File: src/rtl/i2s_tdm_transmitter.sv
// -----------------------------------------------------------------------------
// i2s_tdm_transmitter
//
// Serialises TDM audio frames from a circular sample RAM onto an I2S /
// left-justified link. One clk_x4_i period is a quarter of a bit clock; the
// block walks a {frame, bit} address through the RAM and replays the last
// frame when the producer falls behind, falling back to silence after
// MISS_LIMIT consecutive misses.
//
// Ports
//   clk_x4_i              : single clock, 4x bit clock
//   rst_ni                : asynchronous active-low reset
//   resync_req_i          : 1 enables output, 0 forces Idle
//   fmt_i                 : 0 = left-justified, 1 = I2S (one-bit lag); latched in Idle
//   last_good_frame_idx_i : newest complete frame in RAM
//   ram_data_i            : RAM read data, one clk_x4_i after ram_read_addr_o
//   ram_read_addr_o       : {frame index, bit index} for the next bit tick
//   i2s_running_o         : high whenever state is not Idle
//   i2s_bclk_o            : bit clock (constant 1 in Idle)
//   i2s_fsync_o           : frame sync, low in first half of frame
//   i2s_data_o            : registered serial data
//   underrun_cnt_o        : saturating missed-frame count since last entry to Data
// -----------------------------------------------------------------------------
module i2s_tdm_transmitter #(
    parameter int CIRC_BUF_BITS = 3,
    parameter int CHANNELS      = 8,
    parameter int MISS_LIMIT    = 5,
    localparam int FB           = $clog2(CHANNELS * 32)
) (
    input  logic                        clk_x4_i,
    input  logic                        rst_ni,
    input  logic                        resync_req_i,
    input  logic                        fmt_i,
    input  logic [CIRC_BUF_BITS-1:0]    last_good_frame_idx_i,
    input  logic                        ram_data_i,
    output logic [CIRC_BUF_BITS+FB-1:0] ram_read_addr_o,
    output logic                        i2s_running_o,
    output logic                        i2s_bclk_o,
    output logic                        i2s_fsync_o,
    output logic                        i2s_data_o,
    output logic [7:0]                  underrun_cnt_o
);

    typedef enum logic [1:0] {IDLE, ZEROS, DATA} state_e;

    state_e                   state_q, state_nxt;
    logic [1:0]               phase_q;
    logic [FB-1:0]            bit_idx_q;
    logic [CIRC_BUF_BITS-1:0] read_frame_q, frame_nxt;
    logic [7:0]               misses_q, misses_nxt, misses_inc;
    logic [7:0]               underrun_q, underrun_nxt, underrun_inc;
    logic                     fmt_q;
    logic                     sample_q, sample_d_q;
    logic                     data_q, fsync_q;

    logic tick, frame_end, new_frame;

    assign tick         = (phase_q == 2'd3);
    assign frame_end    = &bit_idx_q;
    assign new_frame    = (last_good_frame_idx_i != read_frame_q);
    assign misses_inc   = misses_q + 8'd1;
    assign underrun_inc = (underrun_q == 8'hFF) ? underrun_q : underrun_q + 8'd1;

    // State register plus the counters that move with it on each bit tick.
    // NOTE: sequential state uses non-blocking assignments so every register
    // samples pre-edge values regardless of statement order.
    always_ff @(posedge clk_x4_i or negedge rst_ni) begin
        if (!rst_ni) begin
            state_q      <= IDLE;
            phase_q      <= 2'd0;
            bit_idx_q    <= '0;
            read_frame_q <= '0;
            misses_q     <= 8'd0;
            underrun_q   <= 8'd0;
            fmt_q        <= 1'b0;
            sample_q     <= 1'b0;
            sample_d_q   <= 1'b0;
        end else begin
            phase_q <= phase_q + 2'd1;
            // Format is only allowed to change while the link is stopped.
            if (state_q == IDLE) begin
                fmt_q <= fmt_i;
            end
            if (tick) begin
                bit_idx_q    <= bit_idx_q + FB'(1);
                state_q      <= state_nxt;
                read_frame_q <= frame_nxt;
                misses_q     <= misses_nxt;
                underrun_q   <= underrun_nxt;
                // Gating at capture makes Zeros silent and lets the I2S lag
                // stage carry the last real bit into the next frame.
                sample_q     <= (state_nxt == DATA) & ram_data_i;
                sample_d_q   <= sample_q;
            end
        end
    end

    // Next-state logic, evaluated as if the current cycle were a bit tick.
    // NOTE: every signal gets a default first so no path infers a latch.
    always_comb begin
        state_nxt    = state_q;
        frame_nxt    = read_frame_q;
        misses_nxt   = misses_q;
        underrun_nxt = underrun_q;
        if (!resync_req_i) begin
            state_nxt = IDLE;
        end else if (frame_end) begin
            unique case (state_q)
                IDLE, ZEROS: begin
                    if (new_frame) begin
                        state_nxt    = DATA;
                        frame_nxt    = last_good_frame_idx_i;
                        misses_nxt   = 8'd0;
                        underrun_nxt = 8'd0;
                    end else begin
                        state_nxt = ZEROS;
                        // Idle has no output to miss; only Zeros counts.
                        if (state_q == ZEROS) begin
                            underrun_nxt = underrun_inc;
                        end
                    end
                end
                DATA: begin
                    if (new_frame) begin
                        frame_nxt  = read_frame_q + CIRC_BUF_BITS'(1);
                        misses_nxt = 8'd0;
                    end else begin
                        misses_nxt   = misses_inc;
                        underrun_nxt = underrun_inc;
                        if (misses_inc >= 8'(MISS_LIMIT)) begin
                            state_nxt = ZEROS;
                        end
                    end
                end
                default: state_nxt = IDLE;
            endcase
        end
    end

    // Serial outputs change on falling bclk (phase 1->2); entering Idle
    // clears them at the tick itself so Idle never shows stale data.
    always_ff @(posedge clk_x4_i or negedge rst_ni) begin
        if (!rst_ni) begin
            data_q  <= 1'b0;
            fsync_q <= 1'b0;
        end else if (tick && state_nxt == IDLE) begin
            data_q  <= 1'b0;
            fsync_q <= 1'b0;
        end else if (phase_q == 2'd1) begin
            if (state_q == IDLE) begin
                data_q  <= 1'b0;
                fsync_q <= 1'b0;
            end else begin
                data_q  <= fmt_q ? sample_d_q : sample_q;
                // Second half of the frame is exactly the bit-index MSB.
                fsync_q <= bit_idx_q[FB-1];
            end
        end
    end

    // Output decode.
    always_comb begin
        i2s_running_o   = (state_q != IDLE);
        i2s_bclk_o      = i2s_running_o ? ~phase_q[1] : 1'b1;
        // Frame field follows the boundary decision so the first bit of a
        // new frame is already being fetched during the last bit period.
        ram_read_addr_o = {frame_nxt, bit_idx_q + FB'(1)};
    end

    assign i2s_fsync_o    = fsync_q;
    assign i2s_data_o     = data_q;
    assign underrun_cnt_o = underrun_q;

endmodule

File: config.mk
export PLATFORM = ihp-sg13g2
export DESIGN_NAME = i2s_tdm_transmitter
export DESIGN_NICKNAME = d
export VERILOG_FILES = /design/src/rtl/i2s_tdm_transmitter.sv
export SDC_FILE = /design/constraint.sdc
export NUM_CORES = 1
export LEC_CHECK = 0
export ABC_AREA = 1
export BUFFER_PORTS_ARGS = -buffer_cell sg13g2_buf_2
export CORE_MARGIN = 25
export CORE_UTILIZATION = 33
export DETAILED_ROUTE_END_ITERATION = 8
export PLACE_DENSITY = 0.62
export SETUP_SLACK_MARGIN = 0.3
export SLEW_MARGIN = 30
export SYNTH_ARGS = -nofsm -noshare
export SYNTH_HDL_FRONTEND = slang
export SYNTH_SLANG_ARGS = --single-unit
File: constraint.sdc
create_clock -name clk_x4_i -period 2.1 [get_ports clk_x4_i]
set_input_delay 0.105 -clock clk_x4_i [delete_from_list [all_inputs] [get_ports clk_x4_i]]
set_output_delay 0.105 -clock clk_x4_i [all_outputs]
set_load 0.03 [all_outputs]
==> results_dict.tcl, run 1 <==
set metrics [dict create \
    outcome "completed" \
    netlist_area_um2 3640 \
    syn_nets 260 \
    grt_pass1_wl_mm 9.885 \
    drc 0 \
    pwr-share-comb_pct 3.2 \
    num_antenna_cells 0 \
    syn_avg_cell_area_um2 14.44 \
    pwr-share-seq_pct 71.2 \
    switching_share_pct 15.02 \
    cts.hold.buffers_added 0 \
    layout_common_cells "52 x nand2_1, 41 x inv_1, 35 x dfrbpq_1, 33 x buf_2, 30 x o21ai_1" \
    antenna_found_initial 0 \
    fp-row-count 27 \
    die_area_um2 24030 \
    grt_use_total_pct 3.729 \
    endpoint_kind "output port" \
    cts_sinks 36 \
    nets 313 \
    dieWidth_um 155.0 \
    clk_pin_slew_ns 0.04 \
    worstPathMaxFanout 5 \
    pwr-share-clk_pct 25.5 \
    fin_crit_ns 1.628 \
    drv_fanout 0 \
    cp_data_arrival_time_ns 1.52 \
    drt-vias-per-instance 5.410 \
    h-tree-depth 3 \
    critPathLaunchType "flip-flop" \
    internal_power_mw 1.074 \
    gp_congestion 0.4822 \
    post-dp-hpwl_mm 5.013 \
    core_um2 10630 \
    wirelength_mm 6.433 \
    hp-class "in2reg" \
    synth_warnings 1 \
    area_delta_synth_final_pct 13.91 \
    synth_comb_area_leader "simple AND/OR/NAND/NOR gates" \
    drtPass1Iterations 4 \
    grt_max_degree 9 \
    tightestPinTransition_ns 0.2398 \
    synth_xor_area_share_pct 5.982 \
    max_freq_mhz 614.2 \
    drive_gt1_share_pct 18.24 \
    rsz0062_at_grt "false" \
    fin_crit_sh_pct 77.52 \
    worstSetupPathType "reg2out" \
    yosysSeqAreaShare_pct 48.46 \
    maxSlewViolCount 0 \
    clk_latency_ns 0.22 \
    cts_buffers 9 \
    vias 1661 \
    ios 31 \
    grt_pass1_vias 1744 \
    floorplan.initialDensity_pct 34.24 \
    setup_tns_ns 0 \
    synth-simple-area-share_pct 24.33 \
    p_sw_mw 0.1900 \
    setup_viol 0 \
    synthCells 252 \
    synth_compound_area_share_pct 12.06 \
    slew_headroom_pct 90.43 \
    final_common_cell "nand2_1" \
    clock-skew-final_ns 0.004858 \
    clk_path_buf_depth 2 \
    cts_tree "built" \
    ir_drop_mv 1.910 \
    holdWs_ns 0.07249 \
    hold_violations 0 \
    port-buffer-count 30 \
    ys_seq_elements 36 \
    grt_overflow_total 0 \
    synth.mux.area_fraction_pct 2.592 \
    leakage_nw 415.5 \
    p_per_area_nw_per_um2 305.1 \
    die_h_um 155.0 \
    max_cap_viol_count 0 \
    ant_nets 0 \
    yosys.cell_types.count 27 \
    wire_per_inst_um 20.95 \
    worstPathRequired_ns 2.00 \
    tap_cells 0 \
    initialDrtViolationCount 66 \
    clockRootBuffer "buf_4" \
]
[sequential cells by signal (all words and copies together) (netlist names)]
| name | cells |
|---|---|
| i2s_fsync_o | 1 |
| underrun_cnt_o | 8 |
| i2s_data_o | 1 |
| read_frame_q | 3 |
| sample_d_q | 1 |
| bit_idx_q | 8 |
| fmt_q | 1 |
| misses_q | 8 |
| sample_q | 1 |
| phase_q | 2 |
| state_q | 2 |
[layout make-up]
type / instances / area (um2)
Timing Repair Buffer: 44 / 379.2
Clock buffer: 9 / 130.6
Fill cell: 703 / 6485
Clock inverter: 4 / 21.77
Sequential cell: 36 / 1765
Inverter: 38 / 208.7
Multi-Input combinational cell: 176 / 1640
[cells by family (layout without fill, tap and decap cells)]
family | count (synthesis) | in the layout
xor+xnor | 15 | 15
simple gates | 109 | 109
flops | 36 | 36
buf+inv | 40 | 95
mux | 5 | 5
compound gates | 47 | 47
[synthesized netlist by cell type (all sizes together)]
master	count	area (um2)
nor2	26	203.2
a21o	1	12.70
nand3	12	108.9
mux2	5	94.35
and2	1	9.072
buf	2	30.84
nand2	55	410.1
nand2b	5	45.36
a21oi	14	132.5
nor4	1	10.89
o21ai	30	272.2
inv	38	208.7
nand4	1	10.89
nor2b	3	27.22
a22oi	2	21.70
xor2	5	72.58
xnor2	10	145.2
dfrbpq	36	1764
nand3b	2	25.40
nor3	3	34.47
[per-stage QoR]
step                area, um2  cells  power (mW)  worst slack (ns)  utilization [%]
detailed placement       3939    288      0.9519            0.3032            37.05
CTS                      4099    302       1.276            0.3649            38.56
floorplan                3640    252      0.9302            0.5911                -
global route             4146    307       1.305            0.3155            39.00
finish                   4146    307       1.265            0.4720            39.00
global placement         3939    288      0.9523            0.4226            37.05
[metal layers]
metal   vias to the layer above  routed length [um]  GRT usage, %
Metal2                      706                3511         8.886
Metal1                      941                   -             -
Metal3                       14                2859         6.303
Metal5                        -                   0             0
Metal4                        0                  62             0
[timing repair]
action                                 CTS  global route
setup buffers                            1             5
pin swaps                                1             4
endpoints found under the hold margin    0             0
setup endpoints to repair                3            15
gates resized for setup                  0             5
[worst max-delay path, stage by stage (launching register included)]
cell      delay, ns
dfrbpq_1       0.22
nand3_1        0.13
nor2_2         0.10
nand3_1        0.17
nor2_2         0.11
nand2_2        0.10
nor3_2         0.13
buf_2          0.12
o21ai_1        0.08
buf_2          0.13
[power by group through the flow]
| stage | logic (mW) | clock network [mW] | registers [mW] |
|---|---|---|---|
| after floorplan | 0.0196 | 0 | 0.911 |
| final | 0.0410 | 0.323 | 0.901 |
| after detailed placement | 0.0413 | 0 | 0.911 |
| after global routing | 0.0455 | 0.360 | 0.900 |
| after global placement | 0.0417 | 0 | 0.911 |
| after CTS | 0.0416 | 0.334 | 0.900 |
[path summary, 6_finish.rpt]
check                                  start                 end  slack [ns]  depth (start not counted)
max in group asynchronous             rst_ni        bit_idx_q[0]        1.43                          3
min in group asynchronous             rst_ni   underrun_cnt_o[3]        0.12                          1
worst max-delay path            bit_idx_q[1]  ram_read_addr_o[9]        0.47                          9
worst min register to register    sample_d_q          sample_d_q        0.29                          2
worst max register to register  bit_idx_q[1]         misses_q[3]        0.50                         11
worst min-delay path                   fmt_i               fmt_q        0.07                          2
Note: power is estimated with default switching activity, not from simulation.
==> inputs of run 2 (changes only) <==
- clock period: 2.1 -> 1.5 ns (I/O delays scaled with it)
==> run 2 against run 1 <==
Against the previous run: wire length is 18% higher; global-route usage is 0.68 points higher; via count rose by 17%; critical path depth increased by 4; clock-buffer cell count up 3; cell count grew 15%; power is 44% higher; combinational power is 56% higher; critical path type is now reg2reg; largest cell class unchanged.
==> results_dict.tcl, run 2 (synthesized netlist as in run 1, its figures left out) <==
set metrics [dict create \
    grt_pass1_wl_mm 11.68 \
    fp-row-count 27 \
    endpoint_kind "flip-flop" \
    p_per_area_nw_per_um2 384.6 \
    hold_violations 0 \
    die_area_um2 24030 \
    clock-skew-final_ns 0.01003 \
    outcome "completed" \
    slowest_stage "dfrbpq_2" \
    wire_per_inst_um 21.54 \
    nFillCells 667 \
    worstPathRequired_ns 1.62 \
    max_cap_viol_count 0 \
    ir_drop_mv 3.028 \
    final_common_cell "buf_1" \
    clk_latency_ns 0.24 \
    critPathLaunchType "flip-flop" \
    grt_pass1_vias 1886 \
    layout_common_cells "49 x buf_1, 39 x inv_1, 34 x nand2_1, 34 x buf_2, 30 x o21ai_1" \
    cp_data_arrival_time_ns 1.58 \
    worstSetupPathType "reg2reg" \
    drc 0 \
    cts_tree "built" \
    setup_tns_ns 0 \
    ios 31 \
    max_freq_mhz 682.9 \
    crit_path_cell_trace "nand3_1, nor2_2, nand3_1, nor2_2, nand2_2, nor3_2, nand2_2, buf_1, a21oi_2, buf_8, nand2_2, nand2_2, o21ai_1" \
    clk_path_buf_depth 2 \
    grt_max_degree 9 \
    drtPass1Iterations 4 \
    maxSlewViolCount 0 \
    leakage_nw 389.1 \
    worstPathMaxFanout 5 \
    cts_buffers 9 \
    path_buf_inv 2 \
    port-buffer-count 30 \
    fin_crit_ns 1.464 \
    ant_nets 0 \
    fin_crit_sh_pct 97.62 \
    tightestPinTransition_ns 0.2332 \
    nets 356 \
    slew_headroom_pct 90.70 \
    num_antenna_cells 0 \
    tap_cells 0 \
    worst_path_largest_cell_delay_ns 0.19 \
    wirelength_mm 7.603 \
    gp_congestion 0.4771 \
    utilization_pct 44.56 \
    setup_viol 0 \
    grt_overflow_total 0 \
    hp-start "fmt_i" \
    clk_pin_slew_ns 0.04 \
    cts_sinks 36 \
    drt-vias-per-instance 5.521 \
    cts.hold.buffers_added 0 \
    cp_top_family "simple AND/OR/NAND/NOR gates" \
    h-tree-depth 3 \
    grt_use_total_pct 4.411 \
    r2r_start "bit_idx_q[1]" \
    clockRootBuffer "buf_4" \
    hp-class "in2reg" \
    core_um2 10630 \
    drive_gt1_share_pct 29.46 \
    rsz0062_at_grt "true" \
    die_h_um 155.0 \
    antenna_found_initial 0 \
    dieWidth_um 155.0 \
    post-dp-hpwl_mm 5.393 \
    area_delta_synth_final_pct 30.16 \
    floorplan.initialDensity_pct 34.24 \
    setup_slack_ns 0.03573 \
    drv_fanout 0 \
    vias 1949 \
    initialDrtViolationCount 100 \
    dp_slack_ns 0.02645 \
    startpoint "bit_idx_q[1]" \
    cpMostUsedCell "nand2_2" \
]
run 2: changes by cell type in the layout (fill, tap and decap cells not counted), sizes merged:
| cell | before | now |
|---|---|---|
| buf | 53 | 99 |
run 2: worst paths after layout:
check,cells past startpoint,endpoint,slack (ns)
max,13,misses_q[1],0.04
min,2,fmt_q,0.04
max reg2reg,13,misses_q[1],0.04
min reg2reg,2,sample_d_q,0.30
max in group asynchronous,3,state_q[0],1.01
min in group asynchronous,1,underrun_cnt_o[4],0.08
run 2: layer usage:
layer | routed length [um] | vias up | part of all wire (%) | global-route usage [%]
Metal5 | 0 | - | 0 | 0
Metal3 | 3078 | 47 | 40 | 6.347
Metal4 | 183 | 0 | 2.4 | 0
Metal1 | - | 1036 | - | -
Metal2 | 4340 | 866 | 57 | 11.96
run 2: cell type report:
cell class / instances / area, um2 / share of cell area [%]
clock buffer: 12 / 152.4 / 3.217
clock inverter: 4 / 21.77 / 0.4596
inverter: 38 / 215.9 / 4.558
multi-input combinational: 176 / 1773 / 37.42
sequential: 36 / 1776 / 37.50
timing repair buffer: 87 / 798.3 / 16.85
run 2: report_power, final:
part / total, mW / switching, mW / internal [mW]
clock network: 0.497 / 0.246 / 0.250
registers: 1.26 / 0.00394 / 1.26
logic: 0.0638 / 0.0416 / 0.0222
run 2: what timing repair did:
action / in CTS / in global routing
setup buffers: 36 / 5
endpoints found under the setup margin: 29 / 37
pin swaps: 8 / 7
gates resized for setup: 25 / 27
run 2: worst reg2reg max path: cells and delay by family, from the launching register on:
kind                   cells  stage delay (ns)
flip-flops                 1             0.19
buffers and inverters      2             0.21
AO/OA/AOI/OAI              2             0.13
AND/OR/NAND/NOR            9             0.82
run 2: per-stage QoR:
stage / total power, mW / hold slack (ns) / area, um2 / cells
finish: 1.822 / 0.03837 / 4737 / 353
global route: 1.886 / 0.01739 / 4737 / 353
CTS: 1.834 / 0.03078 / 4572 / 348
detailed placement: 1.335 / 0.2712 / 4015 / 296
global placement: 1.335 / 0.2675 / 4015 / 296
floorplan: 1.303 / 0.1720 / 3658 / 252
==> inputs of run 3 (changes only) <==
- ABC_CLOCK_PERIOD_IN_PS: unset -> 1300
- PLACE_DENSITY: 0.62 -> 0.64
- clock period: 1.5 -> 1.3 ns (I/O delays scaled with it)
==> run 3 against run 2 <==
Against the previous run: critical endpoint is now ram_read_addr_o[3]; cell count rose by 5.7%; the run now ends with setup timing unresolved; die area did not move; setup slack got worse by 0.23 ns; clock power rose by 14%; sequential power rose by 15%; first-iteration DRC count fell by 11%; sequential cell count did not move.
==> results_dict.tcl, run 3 (synthesized netlist as in run 1, its figures left out) <==
set metrics [dict create \
    critPathLaunchType "flip-flop" \
    dieWidth_um 155.0 \
    utilization_pct 45.66 \
    worstPathMaxFanout 2 \
    fin_crit_ns 1.494 \
    cts_tree "built" \
    gp_congestion 0.4856 \
    reg2reg_to "sample_q" \
    slowest_stage "dfrbpq_2" \
    register_area_um2 1773 \
    max_cap_viol_count 0 \
    fp-row-count 27 \
    setup_viol 27 \
    tightestPinTransition_ns 0.2292 \
    crit_path_cell_trace "nand3_1, buf_1, buf_1, buf_1, buf_2, buf_2, buf_1, buf_1, buf_1, buf_1, buf_1, xnor2_1, buf_4" \
    endpoint_kind "output port" \
    cp_num_cells 13 \
    slew_headroom_pct 90.86 \
    cts_buffers 9 \
    dpl_cell_area_um2 4179 \
    outcome "finished with violations" \
    hold_path_depth 2 \
    vias 1967 \
    drive_gt1_share_pct 26.54 \
    h-tree-depth 3 \
    post-dp-hpwl_mm 5.440 \
    setup_slack_ns -0.1940 \
    failed_checks "setup timing" \
    cpMostUsedCell "buf_1" \
    grt_overflow_total 0 \
    cts_sinks 36 \
    ir_drop_mv 5.524 \
    leakage_nw 382.8 \
    layout_common_cells "61 x buf_1, 41 x nand2_1, 40 x buf_2, 39 x inv_1, 31 x dfrbpq_1" \
    wl_metal2_mm 4.254 \
    nets 376 \
    worst_path_largest_cell_delay_ns 0.19 \
    antenna_found_initial 0 \
    min_to "fmt_q" \
    cp_top_family "buffers and inverters" \
    power_mw 2.092 \
    r2r_start "bit_idx_q[2]" \
    hold_violations 0 \
    hp-start "fmt_i" \
    drv_fanout 0 \
    stdcell_area_um2 4854 \
    hp-class "in2reg" \
    dr_wl_metal4_um 248 \
    worstPathRequired_ns 1.24 \
    clockRootBuffer "buf_4" \
    drt-vias-per-instance 5.273 \
    reg2reg_depth 15 \
    wire_per_inst_um 20.28 \
    wirelength_mm 7.566 \
    maxSlewViolCount 0 \
    floorplan.initialDensity_pct 34.24 \
    num_antenna_cells 0 \
    grt_max_degree 9 \
    clk_pin_slew_ns 0.05 \
    core_um2 10630 \
    holdWs_ns 0.03299 \
    path_buf_inv 11 \
    tap_cells 0 \
    port-buffer-count 30 \
    r2r_slack_ns -0.17 \
    final_common_cell "buf_1" \
    area_delta_synth_final_pct 33.35 \
    p_per_area_nw_per_um2 431.1 \
    rsz0062_at_grt "true" \
    multi_input_area_um2 1725 \
    clk_latency_ns 0.22 \
    clk_path_buf_depth 2 \
    grt_use_total_pct 4.453 \
    die_area_um2 24030 \
    grt_pass1_vias 1971 \
    initialDrtViolationCount 89 \
    wl_metal3_mm 3.064 \
    ios 31 \
    max_freq_mhz 669.3 \
    cp_data_arrival_time_ns 1.43 \
    die_h_um 155.0 \
    worstSetupPathType "reg2out" \
    grt_pass1_wl_mm 12.09 \
    cts.hold.buffers_added 0 \
    nFillCells 664 \
    drtPass1Iterations 4 \
    drc 0 \
    ant_nets 0 \
    clock-skew-final_ns 0.005006 \
    fin_crit_sh_pct 114.9 \
]
==> run 3: cell types whose count changed in the layout (fill, tap and decap cells not counted), sizes merged <==
cell and change:
buf +20
==> run 3: final cells by class <==
type / instances / share of cell area [%]
repair buffers: 107 / 19.96
clock inverters: 4 / 0.4486
inverters: 38 / 4.374
flip-flops and latches: 36 / 36.52
multi-input cells: 176 / 35.55
clock buffers: 12 / 3.140
==> run 3: worst max-delay path by stage <==
stage | from | to
floorplan | bit_idx_q[0] | underrun_cnt_o[4]
global placement | misses_q[1] | i2s_data_o
detailed placement | bit_idx_q[2] | underrun_cnt_o[5]
CTS | bit_idx_q[0] | ram_read_addr_o[8]
global route | bit_idx_q[2] | read_frame_q[1]
finish | bit_idx_q[2] | ram_read_addr_o[3]
==> run 3: layer usage <==
layer / track usage [%] / part of all wire, % / vias to the layer above
Metal1: - / - / 1069
Metal2: 11.48 / 56 / 850
Metal3: 6.699 / 40 / 48
Metal4: 0.2098 / 3.3 / 0
Metal5: 0 / 0 / -
==> run 3: timing repair <==
| action | in CTS | in global routing |
|---|---|---|
| setup buffers | 31 | 8 |
| pin swaps | 6 | 12 |
| setup endpoints to repair | 35 | 39 |
| resized for setup | 26 | 23 |
==> run 3: report_power, final <==
part	switching, mW	internal [mW]
sequential	0.00337	1.45
combinational	0.0476	0.0251
clock	0.276	0.289
==> run 3: per-stage QoR <==
stage	TNS (ns)	worst slack, ns	cells
floorplan	-2.083	-0.1823	252
global placement	-0.03309	-0.01315	318
detailed placement	-0.6595	-0.07715	318
CTS	-2.281	-0.1603	365
global route	-7.731	-0.3264	373
finish	-3.067	-0.1940	373
